File: src/rtl/tmds_pkg.sv
// Shared types and code tables for the multi-channel TMDS/TERC4 encoder.
package tmds_pkg;

  localparam int unsigned SYM_W  = 10;
  localparam int unsigned BYTE_W = 8;
  localparam int unsigned AUX_W  = 4;
  localparam int unsigned CTL_W  = 2;
  localparam int unsigned DISP_W = 5;
  localparam int DISP_BOUND = 10;

  typedef enum logic [1:0] {
    TMDS_CTL   = 2'd0,
    TMDS_VID   = 2'd1,
    TMDS_TERC4 = 2'd2,
    TMDS_GB    = 2'd3
  } tmds_mode_e;

  localparam logic [SYM_W-1:0] CTL_CODE_0 = 10'b1101010100;
  localparam logic [SYM_W-1:0] CTL_CODE_1 = 10'b0010101011;
  localparam logic [SYM_W-1:0] CTL_CODE_2 = 10'b0101010100;
  localparam logic [SYM_W-1:0] CTL_CODE_3 = 10'b1010101011;

  localparam logic [SYM_W-1:0] TERC4_LUT [16] = '{
    10'b1010011100, 10'b1001100011, 10'b1011100100, 10'b1011100010,
    10'b0101110001, 10'b0100011110, 10'b0110001110, 10'b0100111100,
    10'b1011001100, 10'b0100111001, 10'b0110011100, 10'b1011000110,
    10'b1010001110, 10'b1001110001, 10'b0101100011, 10'b1011000011
  };

  function automatic logic [SYM_W-1:0] ctl_code(input logic [CTL_W-1:0] c);
    logic [SYM_W-1:0] s;
    case (c)
      2'd0:    s = CTL_CODE_0;
      2'd1:    s = CTL_CODE_1;
      2'd2:    s = CTL_CODE_2;
      default: s = CTL_CODE_3;
    endcase
    return s;
  endfunction

endpackage

File: src/rtl/tmds_lane_enc.sv
// One TMDS lane: stage 1 transition-minimising, stage 2 mode decode and DC balance.
// With TMDS_DISP_MON_EN defined the running disparity is exported on disp.
module tmds_lane_enc
  import tmds_pkg::*;
#(
  parameter int unsigned LANE_IDX     = 0,
  parameter logic [9:0]  GB_ODD_CODE  = 10'b0100110011,
  parameter logic [9:0]  GB_EVEN_CODE = 10'b1011001100
) (
  input  logic              clk,
  input  logic              rst_n,
  input  logic              ce,
  input  tmds_mode_e        mode,
  input  logic [CTL_W-1:0]  ctl,
  input  logic [BYTE_W-1:0] data,
  input  logic [AUX_W-1:0]  aux,
  output logic [SYM_W-1:0]  sym_q
`ifdef TMDS_DISP_MON_EN
  ,
  output logic [DISP_W-1:0] disp
`endif
);

  localparam logic [SYM_W-1:0] GB_CODE = (LANE_IDX % 2 == 0) ? GB_EVEN_CODE : GB_ODD_CODE;

  logic [8:0]        qm_d, qm_q;
  logic [3:0]        n1_d, n1_q, n0_d, n0_q, n1_data;
  logic              use_xnor;
  tmds_mode_e        mode_q;
  logic [CTL_W-1:0]  ctl_q;
  logic [AUX_W-1:0]  aux_q;
  logic [SYM_W-1:0]  sym_d;
  logic [DISP_W-1:0] cnt_d, cnt_q, n1s, n0s;

  // Stage 1: XOR/XNOR chain and ones count of the chained byte
  always_comb begin
    n1_data = '0;
    for (int i = 0; i < 8; i++) n1_data = n1_data + 4'(data[i]);
    use_xnor = (n1_data > 4'd4) || ((n1_data == 4'd4) && !data[0]);
    qm_d = '0;
    qm_d[0] = data[0];
    for (int i = 1; i < 8; i++)
      qm_d[i] = use_xnor ? ~(qm_d[i-1] ^ data[i]) : (qm_d[i-1] ^ data[i]);
    qm_d[8] = ~use_xnor;
    n1_d = '0;
    for (int i = 0; i < 8; i++) n1_d = n1_d + 4'(qm_d[i]);
    n0_d = 4'd8 - n1_d;
  end

  always_ff @(posedge clk or negedge rst_n) begin
    if (!rst_n) begin
      qm_q   <= '0;
      n1_q   <= '0;
      n0_q   <= '0;
      mode_q <= TMDS_CTL;
      ctl_q  <= '0;
      aux_q  <= '0;
    end else if (ce) begin
      qm_q   <= qm_d;
      n1_q   <= n1_d;
      n0_q   <= n0_d;
      mode_q <= mode;
      ctl_q  <= ctl;
      aux_q  <= aux;
    end
  end

  // Stage 2: symbol select; non-video modes restart the disparity at zero
  always_comb begin
    sym_d = sym_q;
    cnt_d = cnt_q;
    n1s   = {1'b0, n1_q};
    n0s   = {1'b0, n0_q};
    if (ce) begin
      case (mode_q)
        TMDS_CTL: begin
          sym_d = ctl_code(ctl_q);
          cnt_d = '0;
        end
        TMDS_TERC4: begin
          sym_d = TERC4_LUT[aux_q];
          cnt_d = '0;
        end
        TMDS_GB: begin
          sym_d = GB_CODE;
          cnt_d = '0;
        end
        TMDS_VID: begin
          if ((cnt_q == '0) || (n1_q == n0_q)) begin
            if (qm_q[8]) begin
              sym_d = {2'b01, qm_q[7:0]};
              cnt_d = cnt_q + n1s - n0s;
            end else begin
              sym_d = {2'b10, ~qm_q[7:0]};
              cnt_d = cnt_q + n0s - n1s;
            end
          end else if ((!cnt_q[4] && (n1_q > n0_q)) || (cnt_q[4] && (n1_q < n0_q))) begin
            sym_d = {1'b1, qm_q[8], ~qm_q[7:0]};
            cnt_d = cnt_q + {3'b000, qm_q[8], 1'b0} + n0s - n1s;
          end else begin
            sym_d = {1'b0, qm_q};
            cnt_d = cnt_q + n1s - n0s - {3'b000, ~qm_q[8], 1'b0};
          end
        end
        default: begin
          sym_d = sym_q;
          cnt_d = cnt_q;
        end
      endcase
    end
  end

  always_ff @(posedge clk or negedge rst_n) begin
    if (!rst_n) begin
      sym_q <= CTL_CODE_0;
      cnt_q <= '0;
    end else begin
      sym_q <= sym_d;
      cnt_q <= cnt_d;
    end
  end

`ifdef TMDS_DISP_MON_EN
  assign disp = cnt_q;
`endif

endmodule

File: src/rtl/tmds_encoder_mc.sv
// Multi-channel TMDS/TERC4 encoder, CHANNELS lanes in lock-step, 2 enabled cycles latency.
// Optional TMDS_DISP_MON_EN adds oDISP/oDISP_ERR disparity monitoring.
module tmds_encoder_mc
  import tmds_pkg::*;
#(
  parameter int unsigned CHANNELS     = 3,
  parameter logic [9:0]  GB_ODD_CODE  = 10'b0100110011,
  parameter logic [9:0]  GB_EVEN_CODE = 10'b1011001100
) (
  input  logic                         iCLK,
  input  logic                         iRESETn,
  input  logic                         iCE,
  input  logic [1:0]                   iMODE,
  input  logic [CTL_W*CHANNELS-1:0]    iCTL,
  input  logic [BYTE_W*CHANNELS-1:0]   iDATA,
  input  logic [AUX_W*CHANNELS-1:0]    iAUX,
  output logic [SYM_W*CHANNELS-1:0]    oDATA,
  output logic                         oVALID
`ifdef TMDS_DISP_MON_EN
  ,
  output logic [DISP_W*CHANNELS-1:0]   oDISP,
  output logic                         oDISP_ERR
`endif
);

  logic v1_d, v1_q, valid_d, valid_q;

  // Valid follows the two-stage pipeline fill after reset
  always_comb begin
    v1_d    = v1_q;
    valid_d = valid_q;
    if (iCE) begin
      v1_d    = 1'b1;
      valid_d = v1_q;
    end
  end

  always_ff @(posedge iCLK or negedge iRESETn) begin
    if (!iRESETn) begin
      v1_q    <= 1'b0;
      valid_q <= 1'b0;
    end else begin
      v1_q    <= v1_d;
      valid_q <= valid_d;
    end
  end

  assign oVALID = valid_q;

`ifdef TMDS_DISP_MON_EN
  logic [DISP_W-1:0] disp_w [CHANNELS];
`endif

  for (genvar g = 0; g < CHANNELS; g++) begin : g_lane
    tmds_lane_enc #(
      .LANE_IDX     (g),
      .GB_ODD_CODE  (GB_ODD_CODE),
      .GB_EVEN_CODE (GB_EVEN_CODE)
    ) u_lane (
      .clk   (iCLK),
      .rst_n (iRESETn),
      .ce    (iCE),
      .mode  (tmds_mode_e'(iMODE)),
      .ctl   (iCTL[CTL_W*g +: CTL_W]),
      .data  (iDATA[BYTE_W*g +: BYTE_W]),
      .aux   (iAUX[AUX_W*g +: AUX_W]),
      .sym_q (oDATA[SYM_W*g +: SYM_W])
`ifdef TMDS_DISP_MON_EN
      ,
      .disp  (disp_w[g])
`endif
    );
`ifdef TMDS_DISP_MON_EN
    assign oDISP[DISP_W*g +: DISP_W] = disp_w[g];
`endif
  end

`ifdef TMDS_DISP_MON_EN
  localparam logic signed [DISP_W-1:0] DISP_MAX = DISP_W'(DISP_BOUND);

  logic err_d, err_q;

  // Sticky out-of-bound flag across all lanes
  always_comb begin
    err_d = err_q;
    for (int n = 0; n < int'(CHANNELS); n++)
      if (($signed(disp_w[n]) > DISP_MAX) || ($signed(disp_w[n]) < -DISP_MAX)) err_d = 1'b1;
  end

  always_ff @(posedge iCLK or negedge iRESETn) begin
    if (!iRESETn) err_q <= 1'b0;
    else          err_q <= err_d;
  end

  assign oDISP_ERR = err_q;
`endif

endmodule

File: config.mk
export PLATFORM = ihp-sg13g2
export DESIGN_NAME = tmds_encoder_mc
export DESIGN_NICKNAME = d
export VERILOG_FILES = /design/src/rtl/tmds_pkg.sv /design/src/rtl/tmds_lane_enc.sv /design/src/rtl/tmds_encoder_mc.sv
export SDC_FILE = /design/constraint.sdc
export NUM_CORES = 1
export LEC_CHECK = 0
export BUFFER_PORTS_ARGS = -buffer_cell sg13g2_buf_4
export CAP_MARGIN = 20
export CORE_ASPECT_RATIO = 1.25
export CORE_MARGIN = 20
export CORE_UTILIZATION = 51
export CTS_CLUSTER_SIZE = 5
export DETAILED_ROUTE_END_ITERATION = 10
export PLACE_DENSITY = 0.71
export SYNTH_ARGS = -nofsm -noshare
export SYNTH_HDL_FRONTEND = slang
export SYNTH_HIERARCHICAL = 1
export SYNTH_SLANG_ARGS = --single-unit
File: constraint.sdc
create_clock -name iCLK -period 2.7 [get_ports iCLK]
set_input_delay 0.27 -clock iCLK [delete_from_list [all_inputs] [get_ports iCLK]]
set_output_delay 0.27 -clock iCLK [all_outputs]
set_load 0.005 [all_outputs]
File: ihp-sg13g2_excerpts/config.mk
# Excerpt of ihp-sg13g2/config.mk
# The design's config.mk overrides what is set with ?=.
export DONT_USE_CELLS += \
sg13g2_lgcp_1 \
sg13g2_sighold \
sg13g2_slgcp_1 \
sg13g2_dfrbp_2
export IO_PLACER_V ?= Metal2
export IO_PLACER_H ?= Metal3
export MIN_ROUTING_LAYER    ?= Metal2
export MAX_ROUTING_LAYER    ?= Metal5
File: ihp-sg13g2_excerpts/tech.lef
# Excerpt of ihp-sg13g2/lef/sg13g2_tech.lef
LAYER Metal2
  TYPE ROUTING ;
  DIRECTION VERTICAL ;
  PITCH 0.48 ;
  WIDTH 0.20 ;
END Metal2
LAYER Metal3
  TYPE ROUTING ;
  DIRECTION HORIZONTAL ;
  PITCH 0.42 ;
  WIDTH 0.20 ;
END Metal3
LAYER Metal4
  TYPE ROUTING ;
  DIRECTION VERTICAL ;
  PITCH 0.48 ;
  WIDTH 0.20 ;
END Metal4
LAYER Metal5
  TYPE ROUTING ;
  DIRECTION HORIZONTAL ;
  PITCH 0.42 ;
  WIDTH 0.20 ;
END Metal5
# Excerpt of ihp-sg13g2/lef/sg13g2_stdcell.lef
SITE CoreSite
  CLASS CORE ;
  SIZE 0.48 BY 3.78 ;
END CoreSite
File: ihp-sg13g2_excerpts/setRC.tcl
# Excerpt of ihp-sg13g2/setRC.tcl
# Resistance in kohm and capacitance in pF, per um of wire. Final timing uses extracted values instead.
set_layer_rc -layer Metal2 -resistance 2.53519E-03 -capacitance 1.69121E-04
set_layer_rc -layer Metal3 -resistance 1.54329E-03 -capacitance 1.82832E-04
set_layer_rc -layer Metal4 -resistance 6.31424E-04 -capacitance 1.66454E-04
set_layer_rc -layer Metal5 -resistance 6.84051E-04 -capacitance 8.57431E-05
set_wire_rc -signal -resistance 2.07259E-03 -capacitance 1.73072E-04
set_wire_rc -clock -resistance 2.48603E-03 -capacitance 1.44812E-04
File: ihp-sg13g2_excerpts/cells.lib
/* An excerpt, not the whole library; the values are those that the flow read. Cells: for some kinds
   of gate, the type with the most total area after synthesis of the first run. Some cells of the
   worst setup path after layout of the first run are included. Some of that path's arcs have their
   delay table, in full. Where several tables fit an arc's edges, the slowest sets its delay; tables
   that set no delay on this path are left out. Other cells, attributes and tables are omitted. */
/* ihp-sg13g2/lib/sg13g2_stdcell_typ_1p20V_25C.lib */
library (sg13g2_stdcell_typ_1p20V_25C) {
  delay_model : table_lookup;
  capacitive_load_unit (1,pf);
  leakage_power_unit : "1pW";
  time_unit : "1ns";
  voltage_unit : "1V";
  nom_temperature : 25;
  nom_voltage : 1.2;
  operating_conditions (sg13g2_stdcell_typ_1p20V_25C) {
    process : 1;
    temperature : 25;
    voltage : 1.2;
  }
  lu_table_template (TIMING_DELAY_7x7ds1) {
    variable_1 : input_net_transition;
    variable_2 : total_output_net_capacitance;
  }
  cell (sg13g2_a21oi_1) {
    area : 9.072;
    cell_leakage_power : 114.477;
    pin (Y) {
      direction : "output";
      function : "!((A1*A2)+B1)";
      max_capacitance : 0.3;
    }
    pin (A1) {
      direction : "input";
      capacitance : 0.00301392;
      rise_capacitance : 0.00298592;
      fall_capacitance : 0.00304192;
    }
    pin (A2) {
      direction : "input";
      capacitance : 0.00304949;
      rise_capacitance : 0.00309582;
      fall_capacitance : 0.00300316;
    }
    pin (B1) {
      direction : "input";
      capacitance : 0.00287829;
      rise_capacitance : 0.0029488;
      fall_capacitance : 0.00280779;
    }
  }
  cell (sg13g2_a21oi_2) {
    area : 14.5152;
    pin (Y) {
      direction : "output";
      function : "!((A1*A2)+B1)";
      max_capacitance : 0.6;
      timing () {
        related_pin : "A1";
        timing_sense : negative_unate;
        timing_type : combinational;
        cell_fall (TIMING_DELAY_7x7ds1) {
          index_1 ("0.0186, 0.0966, 0.174, 0.3294, 0.6408, 1.263, 2.5074");
          index_2 ("0.001, 0.0468, 0.078, 0.1296, 0.216, 0.36, 0.6");
          values ( \
            "0.0360945, 0.133629, 0.197825, 0.303535, 0.480483, 0.774502, 1.26474", \
            "0.0637239, 0.17566, 0.240317, 0.346135, 0.522742, 0.817585, 1.30751", \
            "0.0806653, 0.212489, 0.280869, 0.38807, 0.564745, 0.85905, 1.34941", \
            "0.103948, 0.270867, 0.350547, 0.467041, 0.647822, 0.942339, 1.43191", \
            "0.136403, 0.357858, 0.45845, 0.598073, 0.801582, 1.10925, 1.60085", \
            "0.179835, 0.48178, 0.614215, 0.795996, 1.04603, 1.40259, 1.93011", \
            "0.237309, 0.647697, 0.831107, 1.07427, 1.40553, 1.85557, 2.48591" \
          );
        }
      }
    }
    pin (A1) {
      direction : "input";
      capacitance : 0.00581304;
      rise_capacitance : 0.00575811;
      fall_capacitance : 0.00586796;
    }
    pin (A2) {
      direction : "input";
      capacitance : 0.00608028;
      rise_capacitance : 0.00617136;
      fall_capacitance : 0.0059892;
    }
    pin (B1) {
      direction : "input";
      capacitance : 0.00564011;
      rise_capacitance : 0.00578165;
      fall_capacitance : 0.00549856;
    }
  }
  cell (sg13g2_dfrbpq_1) {
    area : 48.9888;
    cell_leakage_power : 510.516;
    pin (Q) {
      direction : "output";
      function : "IQ";
      max_capacitance : 0.3;
    }
    pin (CLK) {
      direction : "input";
      capacitance : 0.00276968;
      rise_capacitance : 0.00296935;
      fall_capacitance : 0.00253673;
    }
    pin (D) {
      direction : "input";
      capacitance : 0.00141962;
      rise_capacitance : 0.00140953;
      fall_capacitance : 0.00142972;
    }
    pin (RESET_B) {
      direction : "input";
      capacitance : 0.00508666;
      rise_capacitance : 0.00509659;
      fall_capacitance : 0.00507838;
    }
    ff (IQ,IQN) {
      clear : "RESET_B'";
      clocked_on : "CLK";
      next_state : "D";
    }
  }
  cell (sg13g2_mux2_1) {
    area : 18.144;
    cell_leakage_power : 246.339;
    pin (X) {
      direction : "output";
      function : "(!S*A0)+(S*A1)";
      max_capacitance : 0.3;
    }
    pin (A0) {
      direction : "input";
      capacitance : 0.00278055;
      rise_capacitance : 0.00282301;
      fall_capacitance : 0.00273808;
    }
    pin (A1) {
      direction : "input";
      capacitance : 0.00288461;
      rise_capacitance : 0.0029269;
      fall_capacitance : 0.00284232;
    }
    pin (S) {
      direction : "input";
      capacitance : 0.00505031;
      rise_capacitance : 0.00509659;
      fall_capacitance : 0.00500403;
    }
  }
  cell (sg13g2_nand3b_1) {
    area : 12.7008;
    pin (Y) {
      direction : "output";
      function : "!(!A_N*B*C)";
      max_capacitance : 0.3;
      timing () {
        related_pin : "B";
        timing_sense : negative_unate;
        timing_type : combinational;
        cell_fall (TIMING_DELAY_7x7ds1) {
          index_1 ("0.0186, 0.0966, 0.174, 0.3294, 0.6408, 1.263, 2.5074");
          index_2 ("0.001, 0.0234, 0.039, 0.0648, 0.108, 0.18, 0.3");
          values ( \
            "0.0562315, 0.19242, 0.285745, 0.439816, 0.697499, 1.12695, 1.84265", \
            "0.0810279, 0.225939, 0.319727, 0.47418, 0.73225, 1.16213, 1.87851", \
            "0.0980159, 0.25704, 0.352557, 0.507577, 0.765987, 1.19567, 1.91296", \
            "0.121287, 0.31072, 0.413477, 0.572987, 0.832639, 1.26295, 1.97972", \
            "0.153734, 0.397579, 0.516569, 0.692803, 0.964421, 1.39853, 2.11516", \
            "0.200712, 0.527741, 0.677613, 0.888549, 1.195, 1.65775, 2.38904", \
            "0.271947, 0.712413, 0.913553, 1.18291, 1.56147, 2.09513, 2.89043" \
          );
        }
      }
    }
    pin (A_N) {
      direction : "input";
      capacitance : 0.00222256;
      rise_capacitance : 0.00225252;
      fall_capacitance : 0.00219259;
    }
    pin (B) {
      direction : "input";
      capacitance : 0.00297309;
      rise_capacitance : 0.00307879;
      fall_capacitance : 0.00286738;
    }
    pin (C) {
      direction : "input";
      capacitance : 0.00298984;
      rise_capacitance : 0.00311115;
      fall_capacitance : 0.00286853;
    }
  }
  cell (sg13g2_o21ai_1) {
    area : 9.072;
    cell_leakage_power : 126.64;
    pin (Y) {
      direction : "output";
      function : "!((A1+A2)*B1)";
      max_capacitance : 0.3;
    }
    pin (A1) {
      direction : "input";
      capacitance : 0.00337155;
      rise_capacitance : 0.00346418;
      fall_capacitance : 0.00327892;
    }
    pin (A2) {
      direction : "input";
      capacitance : 0.0033406;
      rise_capacitance : 0.00352754;
      fall_capacitance : 0.00315366;
    }
    pin (B1) {
      direction : "input";
      capacitance : 0.00320963;
      rise_capacitance : 0.00329962;
      fall_capacitance : 0.00311964;
    }
  }
  cell (sg13g2_xnor2_1) {
    area : 14.5152;
    cell_leakage_power : 194.767;
    pin (Y) {
      direction : "output";
      function : "!(A^B)";
      max_capacitance : 0.3;
      timing () {
        related_pin : "B";
        timing_sense : positive_unate;
        timing_type : combinational;
        when : "A";
        cell_fall (TIMING_DELAY_7x7ds1) {
          index_1 ("0.0186, 0.0966, 0.174, 0.3294, 0.6408, 1.263, 2.5074");
          index_2 ("0.001, 0.0234, 0.039, 0.0648, 0.108, 0.18, 0.3");
          values ( \
            "0.0719399, 0.16319, 0.226812, 0.332832, 0.510714, 0.807499, 1.30246", \
            "0.103958, 0.197621, 0.261463, 0.36738, 0.544958, 0.841922, 1.3369", \
            "0.124748, 0.219568, 0.283388, 0.389361, 0.566959, 0.863857, 1.35867", \
            "0.154555, 0.252014, 0.315671, 0.421833, 0.598694, 0.895938, 1.39053", \
            "0.19492, 0.296388, 0.360298, 0.466335, 0.643191, 0.939194, 1.43381", \
            "0.244924, 0.354675, 0.419307, 0.524735, 0.701758, 0.997893, 1.49123", \
            "0.304219, 0.432399, 0.497355, 0.60497, 0.782212, 1.07803, 1.5721" \
          );
        }
      }
    }
    pin (A) {
      direction : "input";
      capacitance : 0.00562179;
      rise_capacitance : 0.00565498;
      fall_capacitance : 0.0055886;
    }
    pin (B) {
      direction : "input";
      capacitance : 0.00508831;
      rise_capacitance : 0.00510961;
      fall_capacitance : 0.00506701;
    }
  }
}
# Use of the excerpt's cells after synthesis of the first run
synth_cells_by_type:
  columns: ["cell", "n", "area_um2"]
  rows:
  - ["dfrbpq_1", 116, 5682.7]
  - ["xnor2_1", 127, 1843.4]
  - ["o21ai_1", 149, 1351.7]
  - ["mux2_1", 63, 1143.1]
  - ["a21oi_1", 113, 1025.1]
  - ["nand3b_1", 8, 101.6]
  - ["a21oi_2", 3, 43.5]
  - ["types not in the excerpt (33)", 912, 8712.0]
  - ["total", 1491, 19903.2]

# Worst setup path after layout of the first run, arc by arc
# Loads are pin plus wire capacitance. Wire resistance can move a delay away from a plain table lookup.
layout_path_start:
  path_kind: "input to register"
  input_arrival_ns: 0.2700
layout_path_arcs:
  columns: ["cell", "arc", "edge_in_out", "wire_delay_in_ns", "input_slew_ns", "fanout", "output_load_pF", "cell_delay_ns", "t_out_ns"]
  rows:
  - ["buf_4", "A -> X", "rise -> rise", 0.0000, 0.0001, 6, 0.0271, 0.0820, 0.3521]
  - ["buf_2", "A -> X", "rise -> rise", 0.0004, 0.0417, 7, 0.0422, 0.1302, 0.4826]
  - ["o21ai_1", "A2 -> Y", "rise -> fall", 0.0001, 0.0948, 2, 0.0074, 0.0920, 0.5747]
  - ["a22oi_1", "B1 -> Y", "fall -> rise", 0.0000, 0.0627, 3, 0.0140, 0.1529, 0.7277]
  - ["a21o_1", "A2 -> X", "rise -> rise", 0.0002, 0.1529, 1, 0.0038, 0.1444, 0.8723]
  - ["nand3b_1", "B -> Y", "rise -> fall", 0.0000, 0.0328, 1, 0.0047, 0.0834, 0.9557]
  - ["a221oi_1", "B1 -> Y", "fall -> rise", 0.0000, 0.0660, 2, 0.0117, 0.2086, 1.1644]
  - ["a21oi_2", "A1 -> Y", "rise -> fall", 0.0001, 0.2068, 5, 0.0256, 0.1603, 1.3248]
  - ["xnor2_1", "B -> Y", "fall -> fall", 0.0003, 0.1190, 4, 0.0183, 0.1824, 1.5075]
  - ["a221oi_1", "A2 -> Y", "fall -> rise", 0.0001, 0.1349, 2, 0.0129, 0.2667, 1.7743]
  - ["xnor2_1", "B -> Y", "rise -> rise", 0.0002, 0.2223, 5, 0.0211, 0.2520, 2.0265]
  - ["or3_1", "A -> X", "rise -> rise", 0.0002, 0.2246, 1, 0.0039, 0.1555, 2.1821]
  - ["nand4_1", "D -> Y", "rise -> fall", 0.0000, 0.0338, 2, 0.0111, 0.1688, 2.3509]
  - ["xnor2_1", "B -> Y", "fall -> fall", 0.0001, 0.1555, 1, 0.0037, 0.1313, 2.4824]
  - ["mux2_1", "A1 -> X", "fall -> fall", 0.0000, 0.0537, 1, 0.0024, 0.1159, 2.5984]
layout_capture:
  t_arrival_ns: 2.5984
  t_required_ns: 2.9470
  setup_slack_ns: 0.3486

==> impl_summary.txt, run 1 <==
----------------------------------------------------
[CTS]
  Largest buffer count on any clock path ... 3
  Post-CTS clock slew at the launch and capture registers of the worst setup and hold paths ... roughly 0.020 ns
  Clock tree from TritonCTS ... built
  Clock latency at the later pin of the worst-skew pair ... ~0.38 ns
  Number of gates resized after cts ... 0
  Clock buffer count from CTS ... a little under 50
  Clock Tree Root ... sg13g2_buf_8
  TritonCTS sink count ... 116
  Count of H-tree levels built during CTS ... 5
  Post-CTS setup repair buffer count ... 0

[Synth]
  Number of cells produced by synthesis ... about 1.5k
  Synthesized cell area ... approximately 20000 sq um
  Leading area contributor after synthesis ... sg13g2_dfrbpq_1
  Cell types occupying the most area after synthesis ... sg13g2_dfrbpq_1 29%, sg13g2_xnor2_1 9.3%, sg13g2_o21ai_1 6.8%
  Yosys Warn Count ... 6
  Top flip-flop cell by instance count after synthesis ... sg13g2_dfrbpq_1
  Area share of the leading cell type in the synthesized netlist ... between 20% and 30%
  Count of different cell masters after synthesis ... 40
  Post-Synthesis Mean Instance Area ... around 13 sq um
  Share of synthesized area occupied by flip-flops and latches ... 28.6%
  Synthesized Nets ... 1538
  #FFs+latches synth ... ~120

[Drt]
  First-pass detailed-route iteration total ... 5
  Wire length after detailed routing ... 38600 um
  Average routed wire per standard cell ... between 20 and 25 um
  Via density per instance ... around 6.5
  Via Count ... ~11k
  DRC violations left ... 0
  Final ANT Viol Nets ... 0
  DR iter-0 viols ... slightly below 800

[Setup path]
  Crit path required time ... 2.95 ns
  Crit path max fanout ... 7
  Reg2Reg Launch Point ... g_lane[0].u_lane/n1_q[2]
  Reg2Reg Depth ... 12
  Type of element capturing the critical path ... flip-flop
  Register-to-register path setup slack ... about 0.45 ns
  Reg2reg end ... g_lane[0].u_lane/cnt_q[4]
  Classification of the worst setup path ... in2reg
  Last element of the critical path ... g_lane[1].u_lane/n0_q[2]
  CP startpoint kind ... input port
  Crit path DAT ... ~2.6 ns
  Worst setup path startpoint ... iDATA[13]

[Placement]
  Count of input and output buffers ... between 70 and 80
  Placed wire-length estimate ... 30700 um
  Placer congestion estimate ... roughly 0.52
  Post-placement worst setup slack ... -0.00277 ns
  Placed cell count ... about 1.6k
  Instance area after placement ... roughly 21000 sq um

[Run status]
  Violated checks ... fanout limit
  Status ... complete, but fails checks

[Die]
  Core outline area ... around 38000 sq um
  Rows ... 57
  Chip Height ... 261 um
  Number of top-level design ports ... 78
  Tap cell instance count ... 0
  Initial Util ... 52.4%
  Die W ... around 220 um
  DIE AREA ... around 57000 sq um

[Global routing]
  Final global-route overflow total ... 0
  Number of antenna violations at the first check in global routing ... 0
  Number of global-route vias before repair ... 10.3k
  Global-route wire length before repair ... approximately 63000 um
  GR Util All Layers ... 9.07%
  Maximum number of pins on one net before global-route repair ... 17

[Cells and area]
  Leading cell types in the layout, fill and taps excluded ... 149 x sg13g2_o21ai_1, 134 x sg13g2_nand2_1, 131 x sg13g2_nor2_1
  Share of final-layout standard cells stronger than drive strength 1 ... under 10%
  Synthesis-to-layout area growth ... 11.8%
  Net total in the final layout ... ~1.7k
  Final Core Density ... between 50% and 60%
  Post-Layout Cell Count ... 1636
  Final Cell Area ... 22300 sq um
  Most common cell after layout, fill and taps aside ... sg13g2_o21ai_1
  Antenna cell count ... 0

[Timing]
  Worst Setup Slack, final ... 0.349 ns
  Endpoints failing hold ... 0
  Achievable Freq ... 425 MHz
  Setup Skew ... about 0.022 ns
  Slew at the pin closest to its max-slew limit ... about 0.45 ns
  Max-fanout violation count ... 1
  Min Clock Period, post-route ... about 2.4 ns
  Relative slew slack ... 82.1%
  Unrepaired setup endpoints after global routing ... no
  Final critical-path share of the clock period ... a little under 90%
  Setup-violating endpoint count in the final report ... 0
  Final Max Slew Viols ... 0

[Pwr]
  Worst-case vdd ir drop ... around 13000 uV
  Static Leakage ... 1100 nW
  Total power density per cell area ... about 470 nW/um^2

[Job]
  Max cap viols ... 0

[Min path]
  Worst hold-check path type ... in2reg

----------------------------------------------------
power by group:
group | switching, mW | total (mW) | internal, mW
clock network | 0.703 | 2.47 | 1.77
logic | 2.65 | 4.83 | 2.18
registers | 0.278 | 3.18 | 2.91
total | 3.63 | 10.5 | 6.85
final cells by class:
type	instances	area, sq um
inverters	85	468
flip-flops and latches	116	5680
fillers	2149	15700
multi-input cells	1166	12400
clock inverters	12	65.3
repair buffers	208	2090
clock buffers	49	1500
worst min path at each step:
| stage | startpoint | to | slack, ns | depth (start not counted) |
|---|---|---|---|---|
| 2_1_floorplan | g_lane[2].u_lane/cnt_q[0] | g_lane[2].u_lane/cnt_q[0] | 0.25 | 2 |
| 3_3_place_gp | g_lane[1].u_lane/cnt_q[0] | g_lane[1].u_lane/cnt_q[0] | 0.26 | 2 |
| 3_5_place_dp | g_lane[1].u_lane/cnt_q[0] | g_lane[1].u_lane/cnt_q[0] | 0.26 | 2 |
| 4_1_cts | iAUX[5] | g_lane[1].u_lane/aux_q[1] | 0.05 | 3 |
| 5_1_grt | iCTL[4] | g_lane[2].u_lane/ctl_q[0] | 0.004 | 2 |
| 6_report | iAUX[5] | g_lane[1].u_lane/aux_q[1] | 0.06 | 3 |
sequential cells by signal, summed over array words and instances (netlist names):
register	flops
v1_q	1
oVALID	1
g_lane.u_lane/cnt_q	15
g_lane.u_lane/n0_q	9
g_lane.u_lane/aux_q	12
g_lane.u_lane/qm_q	27
g_lane.u_lane/n1_q	9
g_lane.u_lane/mode_q	6
g_lane.u_lane/ctl_q	6
g_lane.u_lane/sym_q	30
metrics by stage:
stage / total power, mW / hold slack (ns) / setup TNS (ns)
final: 10.5 / 0.0598 / 0
after global routing: 11.2 / 0.00412 / 0
after CTS: 10.5 / 0.0484 / 0
after detailed placement: 7.96 / 0.264 / -0.00277
after global placement: 7.87 / 0.259 / 0
after floorplan: 7.00 / 0.245 / 0
metal layers:
| layer | global-route usage [%] | wire, um | up-vias |
|---|---|---|---|
| Metal1 | - | - | 5484 |
| Metal2 | 24.5 | 20900 | 4887 |
| Metal3 | 12.9 | 15700 | 337 |
| Metal4 | 0.233 | 2020 | 5 |
| Metal5 | 0 | 28 | - |
cell families (layout without fill, tap and decap cells):
family                 count (synthesis)  in the layout  synth area share, %
AO/OA/AOI/OAI                        367            367                 18.9
flip-flops                           116            116                 28.6
XOR/XNOR                             167            167                 12.2
buffers and inverters                209            354                 8.96
AND/OR/NAND/NOR                      560            560                 24.7
multiplexers                          72             72                 6.65
worst max-delay path, cell delays in order:
cell and delay, ns:
sg13g2_buf_4 0.08, sg13g2_buf_2 0.13, sg13g2_o21ai_1 0.09, sg13g2_a22oi_1 0.15, sg13g2_a21o_1 0.14, sg13g2_nand3b_1 0.08
sg13g2_a221oi_1 0.21, sg13g2_a21oi_2 0.16, sg13g2_xnor2_1 0.18, sg13g2_a221oi_1 0.27, sg13g2_xnor2_1 0.25, sg13g2_or3_1 0.16
sg13g2_nand4_1 0.17, sg13g2_xnor2_1 0.13, sg13g2_mux2_1 0.12
synthesized netlist by cell type (5+ instances only):
| cell | number |
|---|---|
| sg13g2_xor2_1 | 40 |
| sg13g2_and2_1 | 21 |
| sg13g2_dfrbpq_1 | 116 |
| sg13g2_nand2b_1 | 46 |
| sg13g2_and4_1 | 8 |
| sg13g2_or2_1 | 18 |
| sg13g2_nor3_1 | 32 |
| sg13g2_and3_1 | 9 |
| sg13g2_nor2b_1 | 37 |
| sg13g2_a22oi_1 | 21 |
| sg13g2_nand3_1 | 50 |
| sg13g2_buf_2 | 10 |
| sg13g2_mux2_2 | 9 |
| sg13g2_inv_1 | 82 |
| sg13g2_xnor2_1 | 127 |
| sg13g2_nor4_2 | 5 |
| sg13g2_a21o_1 | 31 |
| sg13g2_nor2_1 | 131 |
| sg13g2_buf_8 | 11 |
| sg13g2_nand4_1 | 16 |
| sg13g2_a221oi_1 | 49 |
| sg13g2_buf_4 | 9 |
| sg13g2_nor4_1 | 19 |
| sg13g2_mux2_1 | 63 |
| sg13g2_buf_1 | 90 |
| sg13g2_a21oi_1 | 113 |
| sg13g2_or3_1 | 10 |
| sg13g2_nand2_1 | 134 |
| sg13g2_nand3b_1 | 8 |
| sg13g2_o21ai_1 | 149 |
what timing repair did:
| action | in CTS | in global routing |
|---|---|---|
| endpoints found under the hold margin | 0 | 2 |
| hold buffers | 0 | 2 |
| endpoints found under the setup margin | 0 | 0 |
Power figures use the tool's default switching activity.
==> inputs of run 2 (changes only) <==
Settings changed: PLACE_DENSITY 0.71 to 0.69.
==> run 2 against run 1 <==
Against the previous run: largest power group unchanged; largest cell class unchanged; the flow still finishes with violations (fanout limit); sequential share of layout area up 0.056 points; cell count is 0.24% lower; combinational power is essentially flat.
==> impl_summary.txt, run 2 (synthesized netlist as in run 1, its figures left out) <==
----------------------------------------------------
[Global routing]
  GR Metal4 Demand/Resource ... 0.404% (+0.17 points)
  Most Crowded Layer GR ... Metal2
  Number of global-route vias before repair ... 10.1k (-1.9%)
  Number of antenna violations at the first check in global routing ... 0 (unchanged)
  GR Util All Layers ... 9.10% (+0.036 points)
  Global-route wire length before repair ... 63000 um (+0.49%)
  Maximum number of pins on one net before global-route repair ... 17 (unchanged)
  Global-route track usage on Metal2 ... 25.3% (+0.75 points)
  Global routing usage on Metal3 ... 12.3% (-0.59 points)
  Final global-route overflow total ... 0 (unchanged)

[Setup path]
  Crit path required time ... 2.95 ns (about the same)
  CP startpoint kind ... input port
  Classification of the worst setup path ... in2reg
  Crit path max fanout ... 8 (+1)
  Type of element capturing the critical path ... flip-flop
  Crit path DAT ... 2.63 ns (+0.03 ns)

[Die]
  Die W ... 217 um (unchanged)
  Core outline area ... 38000 sq um (unchanged)
  Initial Util ... 52.4% (unchanged)
  Chip Height ... 261 um (unchanged)
  Tap cell instance count ... 0 (unchanged)
  Number of top-level design ports ... 78 (unchanged)
  Rows ... 57 (unchanged)
  DIE AREA ... 56500 sq um (unchanged)

[CTS]
  Number of gates resized after cts ... 0 (unchanged)
  Post-CTS clock slew at the launch and capture registers of the worst setup and hold paths ... 0.02 ns (about the same)
  Clock tree from TritonCTS ... built
  Count of H-tree levels built during CTS ... 5 (unchanged)
  Post-CTS setup repair buffer count ... 0 (unchanged)
  Clock latency at the later pin of the worst-skew pair ... 0.37 ns (about the same)
  TritonCTS sink count ... 116 (unchanged)
  Clock buffer count from CTS ... 49 (unchanged)
  Clock Tree Root ... sg13g2_buf_8
  Largest buffer count on any clock path ... 3 (unchanged)
  Number of hold buffers added after cts ... 0 (unchanged)

[Cells and area]
  Most common cell after layout, fill and taps aside ... sg13g2_o21ai_1
  Net total in the final layout ... 1669 (-0.24%)
  Register name with the most flops ... g_lane.u_lane/sym_q
  Number of fillers in the final layout ... 2131 (-0.84%)
  Leading cell types in the layout, fill and taps excluded ... 149 x sg13g2_o21ai_1, 134 x sg13g2_nand2_1, 131 x sg13g2_nor2_1
  Largest registers ... g_lane.u_lane/sym_q: 30 flops, g_lane.u_lane/qm_q: 27 flops, g_lane.u_lane/cnt_q: 15 flops
  Number of flip-flops under the largest register name ... 30 (unchanged)
  Share of final-layout standard cells stronger than drive strength 1 ... 9.93% (-0.037 points)
  Antenna cell count ... 0 (unchanged)
  Synthesis-to-layout area growth ... 11.5%

[Timing]
  Worst Setup Slack, final ... 0.320 ns (-0.0289 ns)
  Max-fanout violation count ... 1 (unchanged)
  Slew at the pin closest to its max-slew limit ... 0.398 ns (-0.0495 ns)
  Final critical-path share of the clock period ... 88.2% (+1.1 points)
  Setup Skew ... 0.00667 ns (-0.0157 ns)
  Endpoints failing hold ... 0 (unchanged)
  Min Clock Period, post-route ... 2.38 ns (+0.0289 ns)
  Final Max Slew Viols ... 0 (unchanged)
  Setup-violating endpoint count in the final report ... 0 (unchanged)
  Unrepaired setup endpoints after global routing ... no
  Achievable Freq ... 420 MHz (-1.2%)
  Relative slew slack ... 84.1% (+2.0 points)
  Worst Hold Margin ... 0.0762 ns (+0.0164 ns)

[Pwr]
  Worst-case vdd ir drop ... 7710 uV (-41%)
  Static Leakage ... 1110 nW (+0.98%)
  Total power density per cell area ... 470 nW/um^2 (-0.20%)

[Drt]
  DR iter-0 viols ... 720 (-7.2%)
  Via Count ... 10.6k (-0.60%)
  First-pass detailed-route iteration total ... 4 (-1)
  Final ANT Viol Nets ... 0 (unchanged)
  DRC violations left ... 0 (unchanged)
  Average routed wire per standard cell ... 23.7 um (+0.50%)
  Wire length after detailed routing ... 38700 um (+0.25%)
  Via density per instance ... 6.53 (-0.35%)

[Placement]
  Placer congestion estimate ... 0.516 (-0.12%)
  Placed wire-length estimate ... 31100 um (+1.2%)
  Post-placement worst setup slack ... -0.0335 ns (-0.0307 ns)
  Count of input and output buffers ... 77 (unchanged)

[Min path]
  Worst hold-check path type ... in2reg

[Job]
  Max cap viols ... 0 (unchanged)

[Run status]
  Violated checks ... fanout limit
  Status ... complete, but fails checks

----------------------------------------------------
## run 2: changes by cell type in the layout (fill, tap and decap cells not counted), sizes merged
cell	change
dlygate4sd3	-2
buf	-2
## run 2: report_power, final
group	total (mW)	internal [mW]	switching, mW
clock	2.44	1.77	0.676
combinational	4.81	2.17	2.65
sequential	3.18	2.91	0.278
## run 2: layout make-up
cell class	instances	area (sq um)	area share (%)
inverter	85	468	2.11
clock inverter	12	65.3	0.294
timing repair buffer	204	2040	9.20
sequential	116	5680	25.6
multi-input combinational	1166	12400	56.0
clock buffer	49	1500	6.78
## run 2: critical path, cell delays in order
cell and delay [ns]:
sg13g2_buf_4 0.09, sg13g2_xnor2_1 0.28, sg13g2_xnor2_1 0.15, sg13g2_xnor2_1 0.11, sg13g2_a221oi_1 0.23, sg13g2_nor3_2 0.07
sg13g2_a21oi_2 0.14, sg13g2_xnor2_1 0.19, sg13g2_a221oi_1 0.26, sg13g2_xnor2_1 0.26, sg13g2_or3_1 0.16, sg13g2_nand4_1 0.15
sg13g2_xnor2_1 0.13, sg13g2_mux2_1 0.11
## run 2: final timing paths
path | endpoint | start | slack (ns) | cells after the start
max | g_lane[1].u_lane/n0_q[2] | iDATA[14] | 0.32 | 14
min | g_lane[1].u_lane/aux_q[1] | iAUX[5] | 0.08 | 3
max reg2reg | g_lane[0].u_lane/cnt_q[4] | g_lane[0].u_lane/n1_q[2] | 0.52 | 12
min reg2reg | g_lane[1].u_lane/cnt_q[0] | g_lane[1].u_lane/cnt_q[0] | 0.27 | 2
max in group asynchronous | g_lane[1].u_lane/n0_q[1] | iRESETn | 1.83 | 4
min in group asynchronous | g_lane[0].u_lane/qm_q[4] | iRESETn | 0.12 | 1
## run 2: stage by stage
step	area (sq um)	utilization [%]	power [mW]	instances	setup TNS (ns)
2_1_floorplan	19900	-	7.00	1491	0
3_3_place_gp	20600	54.4	7.85	1571	0
3_5_place_dp	20600	54.4	7.96	1571	-0.0335
4_1_cts	22200	58.5	10.4	1632	0
5_1_grt	22200	58.5	11.1	1632	0
6_report	22200	58.5	10.4	1632	0
## run 2: routing by layer
layer / vias to the layer above / wire length [um]
Metal1: 5484 / -
Metal4: 4 / 2460
Metal5: - / 24
Metal3: 384 / 14800
Metal2: 4777 / 21400
==> inputs of run 3 (changes only) <==
Settings changed: HOLD_SLACK_MARGIN from default to 0.03.
Clock period 2.7 ns to 2.53 ns, I/O delays scaled along.
==> run 3 against run 2 <==
Against the previous run: the run still ends with fanout limit unresolved; sequential power rose by 6.9%; sequential share of layout area down 0.098 points; utilization increased by 0.22 points; final area is 0.38% higher; register-to-register slack lost 0.16 ns; critical path depth is the same; global-route usage rose by 0.070 points; worst hold slack worse by 0.0097 ns; clock skew rose by 0.0055 ns; die area unchanged; flip-flop and latch count unchanged; first-iteration DRC count decreased by 9.9%.
==> impl_summary.txt, run 3 (synthesized netlist as in run 1, its figures left out) <==
----------------------------------------------------
[Placement]
  Placed wire-length estimate ... 31100 um (about the same)
  Placed cell count ... 1580 (+0.57%)
  Count of input and output buffers ... 77 (unchanged)
  Placer congestion estimate ... 0.514 (-0.33%)

[CTS]
  Largest buffer count on any clock path ... 3 (unchanged)
  Post-CTS clock slew at the launch and capture registers of the worst setup and hold paths ... 0.02 ns (about the same)
  Clock tree from TritonCTS ... built
  Clock Tree Root ... sg13g2_buf_8
  Number of gates resized after cts ... 0 (unchanged)
  TritonCTS sink count ... 116 (unchanged)
  Count of H-tree levels built during CTS ... 5 (unchanged)
  Clock buffer count from CTS ... 49 (unchanged)
  Clock latency at the later pin of the worst-skew pair ... 0.37 ns (about the same)

[Cells and area]
  Leading cell types in the layout, fill and taps excluded ... 149 x sg13g2_o21ai_1, 134 x sg13g2_nand2_1, 132 x sg13g2_buf_1
  Most common cell after layout, fill and taps aside ... sg13g2_o21ai_1
  Share of final-layout standard cells stronger than drive strength 1 ... 9.99% (+0.061 points)
  Number of fillers in the final layout ... 2158 (+1.3%)
  Final Core Density ... 58.7% (+0.22 points)
  Number of flip-flops under the largest register name ... 30 (unchanged)
  Synthesis-to-layout area growth ... 12.0%
  Post-Layout Cell Count ... 1642 (+0.61%)
  Register name with the most flops ... g_lane.u_lane/sym_q
  Largest registers ... g_lane.u_lane/sym_q: 30 flops, g_lane.u_lane/qm_q: 27 flops, g_lane.u_lane/cnt_q: 15 flops
  Net total in the final layout ... 1679 (+0.60%)
  Antenna cell count ... 0 (unchanged)

[Die]
  Chip Height ... 261 um (unchanged)
  Tap cell instance count ... 0 (unchanged)
  Number of top-level design ports ... 78 (unchanged)
  Rows ... 57 (unchanged)
  DIE AREA ... 56500 sq um (unchanged)
  Initial Util ... 52.4% (unchanged)
  Core outline area ... 38000 sq um (unchanged)
  Die W ... 217 um (unchanged)

[Timing]
  Endpoints failing hold ... 0 (unchanged)
  Setup-violating endpoint count in the final report ... 0 (unchanged)
  Final critical-path share of the clock period ... 89.1%
  Achievable Freq ... roughly 440 MHz
  Final Max Slew Viols ... 0 (unchanged)
  Unrepaired setup endpoints after global routing ... no
  Slew at the pin closest to its max-slew limit ... 0.339 ns (-0.0592 ns)
  Final total negative setup slack ... 0 ns (unchanged)
  Setup Skew ... 0.0122 ns (+0.00552 ns)
  Min Clock Period, post-route ... roughly 2.3 ns
  Max-fanout violation count ... 1 (unchanged)
  Relative slew slack ... 86.5% (+2.4 points)

[Drt]
  First-pass detailed-route iteration total ... 5 (+1)
  Average routed wire per standard cell ... 23.7 um (-0.19%)
  DRC violations left ... 0 (unchanged)
  DR iter-0 viols ... 649 (-9.9%)
  Via Count ... 10.6k (-0.23%)
  Via density per instance ... 6.47 (-0.83%)
  Final ANT Viol Nets ... 0 (unchanged)
  Wire length after detailed routing ... 38900 um (+0.42%)

[Global routing]
  Global-route wire length before repair ... 63200 um (+0.38%)
  Number of global-route vias before repair ... 10.3k (+1.7%)
  Number of antenna violations at the first check in global routing ... 0 (unchanged)
  Final global-route overflow total ... 0 (unchanged)
  GR Util All Layers ... 9.17% (+0.070 points)
  Maximum number of pins on one net before global-route repair ... 17 (unchanged)

[Run status]
  Status ... complete, but fails checks
  Violated checks ... fanout limit

[Pwr]
  Static Leakage ... 1100 nW (-1.4%)
  Worst-case vdd ir drop ... 7370 uV (-4.5%)
  Total power density per cell area ... 503 nW/um^2 (+6.9%)

[Job]
  Max cap viols ... 0 (unchanged)

[Setup path]
  Crit path DAT ... 2.51 ns (-0.12 ns)
  Crit path required time ... 2.79 ns (-0.16 ns)
  CP startpoint kind ... input port
  Crit path max fanout ... 7 (-1)
  Type of element capturing the critical path ... flip-flop
  Classification of the worst setup path ... in2reg

[Min path]
  Worst hold-check path type ... in2reg

----------------------------------------------------
==> run 3: worst paths after layout <==
path / startpoint / to / slack [ns] / depth (start not counted)
max: iDATA[14] / g_lane[1].u_lane/n0_q[2] / 0.28 / 14
min: iCTL[2] / g_lane[1].u_lane/ctl_q[0] / 0.07 / 3
max reg2reg: g_lane[2].u_lane/n0_q[2] / g_lane[2].u_lane/cnt_q[4] / 0.36 / 12
min reg2reg: g_lane[1].u_lane/cnt_q[0] / g_lane[1].u_lane/cnt_q[0] / 0.27 / 2
max in group asynchronous: iRESETn / g_lane[2].u_lane/aux_q[3] / 1.73 / 4
min in group asynchronous: iRESETn / g_lane[0].u_lane/sym_q[4] / 0.11 / 1
==> run 3: per-stage QoR <==
stage / total power, mW / hold WS (ns) / area [sq um] / setup WS, ns
6_report: 11.2 / 0.0665 / 22300 / 0.276
5_1_grt: 11.9 / 0.0339 / 22300 / 0.122
4_1_cts: 11.2 / 0.0329 / 22300 / 0.322
3_5_place_dp: 8.52 / 0.266 / 20700 / -0.0711
3_3_place_gp: 8.42 / 0.258 / 20700 / 0.0333
2_1_floorplan: 7.47 / 0.245 / 19900 / 0.0989
==> run 3: per-layer routing <==
metal / track usage (%) / wire length [um] / up-vias
Metal3: 12.7 / 15300 / 298
Metal1: - / - / 5489
Metal4: 0.318 / 2070 / 2
Metal5: 0 / 2 / -
Metal2: 25.1 / 21500 / 4836
==> run 3: what timing repair did <==
action | 4_1_cts | 5_1_grt
hold buffers | 0 | 1
setup buffers | 0 | 0
endpoints found under the setup margin | 0 | 0
endpoints found under the hold margin | 0 | 1
==> run 3: worst max-delay path, cell delays in order <==
cell and delay [ns]:
sg13g2_buf_4 0.09, sg13g2_xnor2_1 0.25, sg13g2_xnor2_1 0.15, sg13g2_xnor2_1 0.11, sg13g2_a221oi_1 0.25, sg13g2_nor3_2 0.07
sg13g2_a21oi_2 0.13, sg13g2_xnor2_1 0.22, sg13g2_mux2_2 0.23, sg13g2_nor4_1 0.20, sg13g2_nor3_1 0.12, sg13g2_nor4_2 0.20
sg13g2_xnor2_1 0.13, sg13g2_mux2_1 0.10
==> run 3: area by class of cell <==
type,count,area [sq um],share of cell area [%]
clock buffers,49,1500,6.75
clock inverters,12,65.3,0.293
inverters,85,468,2.10
multi-input cells,1166,12400,55.8
flip-flops and latches,116,5680,25.5
repair buffers,214,2130,9.55
==> run 3: where the power goes <==
part           total, mW  switching, mW  internal (mW)
combinational       5.17           2.85           2.33
sequential          3.40          0.303           3.10
clock               2.63          0.745           1.88
total               11.2           3.89           7.31
